[src/rtl/arbitro_rr4.sv]
// arbitro_rr4: 4-input round-robin arbiter with a registered valid/ready output channel.
// The winner's word is captured into y, the requester gets a one-cycle ack and the
// priority pointer moves past the winner so every requester is served in turn.
module arbitro_rr4 #(
    parameter int unsigned WIDTH = 8
) (
    input  logic             clk,
    input  logic             rst,
    input  logic [3:0]       req,
    input  logic [WIDTH-1:0] data0,
    input  logic [WIDTH-1:0] data1,
    input  logic [WIDTH-1:0] data2,
    input  logic [WIDTH-1:0] data3,
    output logic [3:0]       ack,
    output logic [1:0]       sel,
    output logic [WIDTH-1:0] y,
    output logic             y_valid,
    input  logic             y_ready,
    output logic [7:0]       grant_cnt
);

    localparam int unsigned NREQ = 4;
    localparam int unsigned PW   = 2;
    localparam int unsigned CW   = 8;

    typedef enum logic {
        IDLE = 1'b0,
        HOLD = 1'b1
    } state_t;

    state_t            state, state_nxt;
    logic [PW-1:0]     ptr, ptr_nxt;
    logic [PW-1:0]     sel_nxt;
    logic [NREQ-1:0]   ack_nxt;
    logic [WIDTH-1:0]  y_nxt;
    logic              y_valid_nxt;
    logic [CW-1:0]     cnt_nxt;

    logic [NREQ-1:0]   ereq;
    logic              win_found;
    logic [PW-1:0]     win;
    logic [WIDTH-1:0]  win_data;

    // Rotating priority scan of the effective requests starting at ptr.
    always_comb begin
        ereq      = req & ~ack;
        win_found = 1'b0;
        win       = '0;
        for (int k = 0; k < NREQ; k++) begin
            if (!win_found && ereq[ptr + PW'(k)]) begin
                win_found = 1'b1;
                win       = ptr + PW'(k);
            end
        end
    end

    // Output mux driven by the current winner.
    always_comb begin
        case (win)
            2'd0:    win_data = data0;
            2'd1:    win_data = data1;
            2'd2:    win_data = data2;
            default: win_data = data3;
        endcase
    end

    // Next-state and next-output logic; a capture refills y in the same cycle it drains.
    always_comb begin
        state_nxt   = state;
        ptr_nxt     = ptr;
        sel_nxt     = sel;
        ack_nxt     = '0;
        y_nxt       = y;
        y_valid_nxt = y_valid;
        cnt_nxt     = grant_cnt;

        case (state)
            IDLE: begin
                if (win_found) begin
                    y_nxt       = win_data;
                    sel_nxt     = win;
                    ack_nxt     = NREQ'(1) << win;
                    y_valid_nxt = 1'b1;
                    ptr_nxt     = win + PW'(1);
                    state_nxt   = HOLD;
                end
            end
            HOLD: begin
                if (y_ready) begin
                    cnt_nxt = grant_cnt + CW'(1);
                    if (win_found) begin
                        y_nxt       = win_data;
                        sel_nxt     = win;
                        ack_nxt     = NREQ'(1) << win;
                        y_valid_nxt = 1'b1;
                        ptr_nxt     = win + PW'(1);
                        state_nxt   = HOLD;
                    end else begin
                        y_valid_nxt = 1'b0;
                        state_nxt   = IDLE;
                    end
                end
            end
            default: begin
                state_nxt   = IDLE;
                y_valid_nxt = 1'b0;
            end
        endcase
    end

    // State and output registers with synchronous reset.
    always_ff @(posedge clk) begin
        if (rst) begin
            state     <= IDLE;
            ptr       <= '0;
            sel       <= '0;
            ack       <= '0;
            y         <= '0;
            y_valid   <= 1'b0;
            grant_cnt <= '0;
        end else begin
            state     <= state_nxt;
            ptr       <= ptr_nxt;
            sel       <= sel_nxt;
            ack       <= ack_nxt;
            y         <= y_nxt;
            y_valid   <= y_valid_nxt;
            grant_cnt <= cnt_nxt;
        end
    end

endmodule

[config.mk]
export PLATFORM = asap7
export DESIGN_NAME = arbitro_rr4
export DESIGN_NICKNAME = d
export VERILOG_FILES = /design/src/rtl/arbitro_rr4.sv
export SDC_FILE = /design/constraint.sdc
export NUM_CORES = 1
export LEC_CHECK = 0
export BUFFER_PORTS_ARGS = -buffer_cell BUFx2_ASAP7_75t_R
export CAP_MARGIN = 20
export CORE_MARGIN = 3
export CORE_UTILIZATION = 51
export CORNER = TC
export CTS_CLUSTER_SIZE = 30
export DETAILED_ROUTE_END_ITERATION = 16
export GPL_TIMING_DRIVEN = 1
export PLACE_DENSITY = 0.81
export SYNTH_ARGS = -nofsm -noshare
export SYNTH_HDL_FRONTEND = slang
export SYNTH_SLANG_ARGS = --single-unit
[constraint.sdc]
# times in ps, capacitances in fF
create_clock -name clk -period 740 [get_ports clk]
set_input_delay 148 -clock clk [delete_from_list [all_inputs] [get_ports clk]]
set_output_delay 148 -clock clk [all_outputs]
set_load 10 [all_outputs]
==> results of run 1 <==
==> worst max-delay path: stages <==
cell     delay [ps]
BUFx2            16
AND2x2           23
INVx1            10
AND4x1           41
AO21x1          103
AO221x1          51
OA211x2          26
==> registers in the layout, indices dropped and copies added (netlist names) <==
register,count
state,1
ack,4
y_valid,1
sel,2
y,8
ptr,2
grant_cnt,8
==> cell families after synthesis <==
group / share of synthesized area
AND/OR/NAND/NOR: 0.296
flip-flops: 0.341
AO/OA/AOI/OAI: 0.216
XOR/XNOR: 0.0452
buffers and inverters: 0.102
==> path summary, 6_finish.rpt <==
kind | end | slack (ps)
worst max-delay path | y[6]$_SDFFE_PP0P_ | 348
worst max register to register | y[6]$_SDFFE_PP0P_ | 391
worst min-delay path | y_valid$_SDFFE_PP0P_ | 65
worst min register to register | y_valid$_SDFFE_PP0P_ | 65
==> area by class of cell <==
cell class              instances  share of cell area
clock buffers                   3             0.00801
well taps                      46              0.0491
inverters                      30              0.0481
repair buffers                 61               0.163
flip-flops and latches         26               0.278
multi-input cells             115               0.454
==> through the flow <==
stage          hold WS (ps)  std cells
2_1_floorplan          62.1        180
3_3_place_gp           64.7        278
3_5_place_dp           65.0        278
4_1_cts                64.8        281
5_1_grt                67.3        281
6_report               65.1        281
==> cells in the mapped netlist, types with 2 or more instances <==
cell type	number	share of area
NAND2x1	13	0.051
AO21x1	9	0.035
XNOR2x2	3	0.022
OAI21x1	3	0.016
AND4x2	2	0.010
AO221x1	5	0.033
AND2x4	4	0.026
AOI21x1	3	0.016
BUFx2	2	0.0066
AND3x1	11	0.043
OA21x2	7	0.032
INVx1	30	0.059
AND2x2	22	0.087
OR4x1	4	0.018
OR3x1	3	0.012
NOR2x1	4	0.016
BUFx6f	3	0.020
XNOR2x1	2	0.016
BUFx3	3	0.012
OA211x2	11	0.058
DFFHQNx1	26	0.34
==> per-layer routing <==
metal / global-route usage / share of wire / up-vias
M1: - / - / 706
M2: 0.0712 / 0.32 / 850
M3: 0.0617 / 0.35 / 108
M4: 0.0574 / 0.26 / 27
M5: 0.0189 / 0.069 / 0
M6: 0 / 0 / 0
M7: 0 / 0 / -
==> power groups by stage <==
stage | clock network [mW] | logic, mW | registers (mW)
after global placement | 0 | 0.0813 | 0.0596
after global routing | 0.0171 | 0.0845 | 0.0583
final | 0.0158 | 0.0810 | 0.0577
after CTS | 0.0161 | 0.0817 | 0.0577
after detailed placement | 0 | 0.0816 | 0.0596
after floorplan | 0 | 0.0730 | 0.0581
==> impl_metrics.csv, run 1 <==
group,metric,value,unit
cells_and_area,stdcell_area,27.3,um^2
placement,place.gp.congestion,0.481,
route,wl_per_cell,1.96,um
sta,fin_tns_setup,0,ps
clock_tree,cts_root_buf,"BUFx2",
sta,setup_viol,0,
cells_and_area,fin_util,0.673,
placement,port-buffer-count,61,
cells_and_area,final_cell_mix,"64 x BUFx2, 30 x INVx1, 26 x DFFHQNx1",
route,vias_per_cell,6.02,
min_path,holdPathStages,1,
yosys,async_flop_share,0,
die,io_pins,62,
sta,setup_ws,348,ps
die,die_area,159,um^2
clock_tree,cts_tree,"done",
placement,pre_cts_ws,294,ps
pwr,pwr-share-comb,0.524,
sta,fin_skew,5.02,ps
critical_path,cp.required,777,ps
sta,rsz0062_at_grt,"false",
min_path,hp-class,"register to register",
critical_path,path_class,"primary input to register",
cells_and_area,drive_gt1_frac,0.502,
placement,place_area,27.1,um^2
clock_tree,clock_path_buffers,2,
route,route.m3.wl,195,um
cells_and_area,nets,276,
yosys,synthCells,180,
yosys,syn_area,22.2,um^2
clock_tree,cts_buffers,3,
yosys,synth-seq-cells,26,
run_status,status,"finished clean",
yosys,syn-num-nets,219,
pwr,leakagePower,23.0,nW
clock_tree,hold_buffers,0,
critical_path,rr_startpoint,"ack[2]$_SDFF_PP0_",
min_path,hp-start,"y_valid$_SDFFE_PP0P_",
pwr,p_seq_frac,0.373,
clock_tree,cts_sinks,26,
run,cap_violations,0,
route,drt-m2-wl,175,um
global_routing,grt-ovfl-total,0,
sta,slew_headroom,0.320,
pwr,power.internal,90.4,uW
die,core,40.6,um^2
sta,final.period_utilization,0.530,
critical_path,arrival,429,ps
clock_tree,cts_resized,0,
pwr,p_switching,64.1,uW
pwr,switching_share,0.415,
die,die_h,12.6,um
yosys,avgSynthCellArea,0.124,um^2
critical_path,worst-r2r-cell-count,6,
placement,place_hpwl,464,um
cells_and_area,n_antenna_cell,0,
pwr,finalPower,155,uW
route,drc,0,
cells_and_area,seq_area,7.58,um^2
critical_path,end_kind,"register",
sta,post-route-min-period,392,ps
clock_tree,clk_pin_slew_worst_paths,41,ps
global_routing,grt_pass1_wl,837,um
die,rows,23,
global_routing,grt_max_degree,27,
yosys,synthDistinctLibCells,31,
pwr,peakVddDrop,1.81,mV
cells_and_area,multi_input_area,12.4,um^2
route,drt_iter0_markers,47,
route,via_count,1691,
global_routing,track_usage,0.0413,
pwr,clkPwrFrac,0.102,
die,die_w,12.6,um
global_routing,grt_pass1_vias,1622,
pwr,power.density,5660,nW/um^2
clock_tree,htree_levels,1,
sta,final_max_slew_viol_count,0,
cells_and_area,final_common_cell,"BUFx2",
yosys,yosysSeqAreaShare,0.341,
sta,fmax,2550,MHz
yosys,synthFlopType,"DFFHQNx1",
route,drt-total-wl,550,um
route,drtAntennaViolNets,0,
sta,hold_viol,0,
die,initial_core_util,0.548,
cells_and_area,fill_cells,228,
yosys,synth_warnings,1,
cells_and_area,syn2layout_area_growth,22.7,%
route,first_pass_iters,2,
clock_tree,clk_latency,50,ps
critical_path,cp-start-kind,"primary input",
clock_tree,cts_setup_buffers,0,
sta,tightest_slew,218,ps
critical_path,startpoint,"req[2]",
route,m4_length,141,um
critical_path,cp_max_fo,26,
(Power assumes the default switching activity.)
==> run 2: changes to the inputs <==
--- a/config.mk
+++ b/config.mk
@@ -8,12 +8,12 @@
 export BUFFER_PORTS_ARGS = -buffer_cell BUFx2_ASAP7_75t_R
 export CAP_MARGIN = 20
 export CORE_MARGIN = 3
-export CORE_UTILIZATION = 51
+export CORE_UTILIZATION = 46
 export CORNER = TC
 export CTS_CLUSTER_SIZE = 30
 export DETAILED_ROUTE_END_ITERATION = 16
 export GPL_TIMING_DRIVEN = 1
-export PLACE_DENSITY = 0.81
+export PLACE_DENSITY = 0.78
 export SYNTH_ARGS = -nofsm -noshare
 export SYNTH_HDL_FRONTEND = slang
 export SYNTH_SLANG_ARGS = --single-unit
==> constraint.sdc (replaced) <==
# times in ps, capacitances in fF
create_clock -name clk -period 346 [get_ports clk]
set_input_delay 69.2 -clock clk [delete_from_list [all_inputs] [get_ports clk]]
set_output_delay 69.2 -clock clk [all_outputs]
set_load 10 [all_outputs]
==> impl_metrics.csv, run 2 (synthesis gave the netlist of run 1 again) <==
group,metric,value,unit
global_routing,grt-ovfl-total,0,
global_routing,grt_pass1_wl,825,um
clock_tree,hold_buffers,0,
critical_path,worst-r2r-setup-slack,23,ps
sta,setup_viol,0,
route,vias_per_cell,5.85,
clock_tree,clk_latency,50,ps
critical_path,cp-start-kind,"register",
critical_path,path_cells,"AND4x2 -> AO31x2 -> OR3x2 -> AND3x2 -> AO221x1 -> OA211x2",
cells_and_area,drive_gt1_frac,0.508,
min_path,hold_path_end,"state$_SDFF_PP0_",
placement,place.gp.congestion,0.510,
run_status,status,"finished clean",
clock_tree,cts_root_buf,"BUFx2",
clock_tree,clk_pin_slew_worst_paths,43,ps
critical_path,max_stage_delay,91,ps
route,drtAntennaViolNets,0,
critical_path,arrival,363,ps
sta,fin_skew,4.43,ps
clock_tree,cts_sinks,26,
pwr,peakVddDrop,2.62,mV
clock_tree,cts_tree,"done",
die,core,44.8,um^2
cells_and_area,nets,278,
min_path,hp-start,"rst",
critical_path,cp_max_fo,15,
clock_tree,clock_path_buffers,2,
sta,final.period_utilization,0.934,
critical_path,path_buf_inv,0,
critical_path,path_class,"register to register",
sta,slew_headroom,0.688,
cells_and_area,fin_util,0.618,
placement,place_hpwl,477,um
cells_and_area,fin_cells,286,
min_path,holdPathStages,2,
route,wl_per_cell,1.93,um
cells_and_area,n_antenna_cell,0,
route,drt-total-wl,551,um
route,first_pass_iters,4,
cells_and_area,syn2layout_area_growth,24.5,%
die,die_area,168,um^2
cells_and_area,fill_cells,262,
pwr,leakagePower,23.5,nW
placement,pre_cts_ws,26.4,ps
sta,post-route-min-period,323,ps
critical_path,rr_endpoint,"y[4]$_SDFFE_PP0P_",
critical_path,crit_slowest_cell,"DFFHQNx1",
clock_tree,cts_resized,0,
placement,port-buffer-count,61,
sta,final_max_slew_viol_count,0,
global_routing,grt_pass1_vias,1664,
critical_path,end_kind,"register",
sta,tightest_slew,99.9,ps
sta,setup_ws,22.9,ps
cells_and_area,final_cell_mix,"64 x BUFx2, 30 x INVx1, 26 x DFFHQNx1",
die,die_w,13.0,um
critical_path,cp.required,385,ps
clock_tree,cts_buffers,3,
sta,fin_tns_setup,0,ps
global_routing,track_usage,0.0393,
critical_path,cpLargestDelayFamily,"simple AND/OR/NAND/NOR gates",
die,io_pins,62,
pwr,power.density,12200,nW/um^2
die,rows,24,
sta,rsz0062_at_grt,"false",
cells_and_area,reg_top3,"grant_cnt (8), y (8), ack (4)",
clock_tree,cts_setup_buffers,0,
cells_and_area,final_common_cell,"BUFx2",
route,drc,0,
sta,hold_viol,0,
route,via_count,1674,
sta,fmax,3090,MHz
die,initial_core_util,0.497,
global_routing,grt_max_degree,18,
clock_tree,htree_levels,1,
route,drt_iter0_markers,61,
critical_path,rr_startpoint,"ptr[0]$_SDFFE_PP0P_",
min_path,hp-class,"primary input to register",
run,cap_violations,0,
placement,place_inst,282,
die,die_h,13.0,um
critical_path,worst-r2r-cell-count,6,
==> run 2: cell count changes in the layout (fill, tap and decap cells not counted) <==
cell	change
BUFx3	+1
BUFx4f	+1
BUFx6f	+1
==> run 2: power breakdown <==
part	internal, mW	switching [mW]
registers	0.110	0.0132
clock network	0.0143	0.0263
logic	0.0748	0.0991
total	0.199	0.139
==> run 2: final cells by class <==
type,instances,area [um^2],area share
clock buffers,4,0.335,0.0121
inverters,30,1.31,0.0474
multi-input cells,115,12.4,0.447
flip-flops and latches,26,7.58,0.274
well taps,48,1.40,0.0505
repair buffers,63,4.68,0.169
==> run 2: worst max-delay path by stage <==
stage                                   start           endpoint  slack [ps]  depth (start not counted)
final                     ptr[0]$_SDFFE_PP0P_  y[4]$_SDFFE_PP0P_          23                          6
after global routing      ptr[0]$_SDFFE_PP0P_  y[2]$_SDFFE_PP0P_          14                          6
after CTS                 ptr[0]$_SDFFE_PP0P_  y[4]$_SDFFE_PP0P_          23                          6
after detailed placement  ptr[0]$_SDFFE_PP0P_  y[4]$_SDFFE_PP0P_          26                          6
after global placement    ptr[0]$_SDFFE_PP0P_  y[1]$_SDFFE_PP0P_          28                          6
after floorplan           ptr[1]$_SDFFE_PP0P_  y[1]$_SDFFE_PP0P_          66                          6
==> run 2: routing by layer <==
layer  vias up  global-route usage  wire length, um
M6           0                   0                0
M2         823              0.0636              164
M3         110              0.0597              198
M1         713                   -                -
M7           -                   0                0
M5           0              0.0162               38
M4          28              0.0597              149
==> run 2: stage by stage <==
step	hold WS, ps	area, um^2	power, mW
finish	38.2	27.7	0.337
CTS	38.0	27.7	0.340
floorplan	62.1	22.2	0.280
global placement	64.7	27.4	0.302
detailed placement	65.8	27.4	0.303
global route	36.4	27.7	0.350
==> run 2: worst register-to-register path, stage delays in order (launching register included) <==
cell and delay, ps:
DFFHQNx1 91, AND4x2 53, AO31x2 32, OR3x2 39, AND3x2 42, AO221x1 30
OA211x2 25
==> run 3: changes to the inputs <==
--- a/config.mk
+++ b/config.mk
@@ -10,10 +10,12 @@
 export CORE_MARGIN = 3
 export CORE_UTILIZATION = 46
 export CORNER = TC
+export CTS_CLUSTER_DIAMETER = 20
 export CTS_CLUSTER_SIZE = 30
 export DETAILED_ROUTE_END_ITERATION = 16
 export GPL_TIMING_DRIVEN = 1
 export PLACE_DENSITY = 0.78
+export RECOVER_POWER = 100
 export SYNTH_ARGS = -nofsm -noshare
 export SYNTH_HDL_FRONTEND = slang
 export SYNTH_SLANG_ARGS = --single-unit
==> impl_metrics.csv, run 3 (synthesis gave the netlist of run 1 again) <==
group,metric,value,unit
placement,port-buffer-count,61,
critical_path,cp_max_fo,15,
critical_path,worst-r2r-cell-count,6,
sta,tightest_slew,99.0,ps
route,wl_per_cell,1.93,um
clock_tree,hold_buffers,0,
placement,place_area,27.4,um^2
critical_path,arrival,367,ps
clock_tree,clk_latency,50,ps
route,first_pass_iters,4,
sta,setup_ws,18.5,ps
run_status,status,"finished clean",
critical_path,max_stage_delay,90,ps
die,rows,24,
cells_and_area,n_antenna_cell,0,
pwr,power.density,12200,nW/um^2
sta,final_max_slew_viol_count,0,
route,drt-total-wl,552,um
critical_path,path_cells,"AND4x2 -> AO31x2 -> OR3x2 -> AND3x1 -> AO221x1 -> OA211x2",
die,io_pins,62,
global_routing,track_usage,0.0393,
die,core,44.8,um^2
min_path,holdPathStages,2,
clock_tree,cts_setup_buffers,0,
cells_and_area,syn2layout_area_growth,24.0,%
sta,fin_skew,4.44,ps
route,vias_per_cell,5.87,
placement,place.gp.congestion,0.510,
pwr,finalPower,336,uW
sta,fin_tns_setup,0,ps
die,initial_core_util,0.497,
global_routing,grt_max_degree,18,
cells_and_area,reg_top3,"grant_cnt (8), y (8), ack (4)",
placement,place_hpwl,477,um
critical_path,cp-start-kind,"register",
cells_and_area,stdcell_area,27.6,um^2
cells_and_area,fin_util,0.616,
sta,hold_viol,0,
die,die_h,13.0,um
die,die_w,13.0,um
sta,post-route-min-period,328,ps
critical_path,path_class,"register to register",
clock_tree,clock_path_buffers,2,
route,drt_iter0_markers,60,
clock_tree,clk_pin_slew_worst_paths,43,ps
global_routing,grt_pass1_vias,1664,
run,cap_violations,0,
critical_path,cpLargestDelayFamily,"simple AND/OR/NAND/NOR gates",
critical_path,crit_slowest_cell,"DFFHQNx1",
critical_path,path_buf_inv,0,
route,drtAntennaViolNets,0,
clock_tree,htree_levels,1,
critical_path,cp.required,386,ps
placement,pre_cts_ws,26.4,ps
sta,slew_headroom,0.690,
pwr,peakVddDrop,2.54,mV
min_path,hp-class,"primary input to register",
cells_and_area,final_cell_mix,"66 x BUFx2, 30 x INVx1, 26 x DFFHQNx1",
sta,final.period_utilization,0.947,
clock_tree,cts_sinks,26,
sta,fmax,3050,MHz
cells_and_area,final_common_cell,"BUFx2",
clock_tree,cts_buffers,3,
cells_and_area,drive_gt1_frac,0.500,
clock_tree,cts_resized,0,
die,die_area,168,um^2
critical_path,crit_cells,6,
route,drc,0,
sta,setup_viol,0,
critical_path,worst-r2r-setup-slack,18,ps
sta,rsz0062_at_grt,"false",
global_routing,grt-ovfl-total,0,
clock_tree,cts_tree,"done",
route,via_count,1680,
pwr,leakagePower,23.2,nW
global_routing,grt_pass1_wl,825,um
cells_and_area,nets,278,
critical_path,end_kind,"register",
clock_tree,cts_root_buf,"BUFx2",
[run 3: cell types whose count changed in the layout (fill, tap and decap cells not counted)]
cell	change
BUFx2	+2
AND3x1	+1
AND3x2	-1
AO221x1	+1
AO221x2	-1
BUFx3	-1
BUFx6f	-1
[run 3: power breakdown]
part | internal (mW) | switching [mW] | leakage [nW]
combinational | 0.0734 | 0.0990 | 17.1
clock | 0.0143 | 0.0265 | 0.341
sequential | 0.110 | 0.0132 | 5.84
[run 3: area by class of cell]
cell class	instances	area (um^2)
Clock buffer	4	0.335
Sequential cell	26	7.58
Fill cell	265	17.2
Timing Repair Buffer	63	4.59
Multi-Input combinational cell	115	12.4
Inverter	30	1.31
Tap cell	48	1.40
[run 3: metrics by stage]
| stage | hold WS [ps] | std cells |
|---|---|---|
| after global placement | 64.7 | 282 |
| after CTS | 38.0 | 286 |
| after detailed placement | 65.8 | 282 |
| after floorplan | 62.1 | 180 |
| final | 38.6 | 286 |
| after global routing | 36.4 | 286 |
[run 3: worst paths after layout]
path | startpoint | endpoint
worst min register to register | y_valid$_SDFFE_PP0P_ | y_valid$_SDFFE_PP0P_
worst max register to register | ptr[0]$_SDFFE_PP0P_ | y[4]$_SDFFE_PP0P_
worst max-delay path | ptr[0]$_SDFFE_PP0P_ | y[4]$_SDFFE_PP0P_
worst min-delay path | rst | state$_SDFF_PP0_
[run 3: metal layers]
metal | wire length, um | global-route usage | vias up
M7 | 0 | 0 | -
M4 | 150 | 0.0597 | 30
M1 | - | - | 711
M3 | 198 | 0.0597 | 108
M2 | 164 | 0.0636 | 831
M5 | 38 | 0.0162 | 0
M6 | 0 | 0 | 0
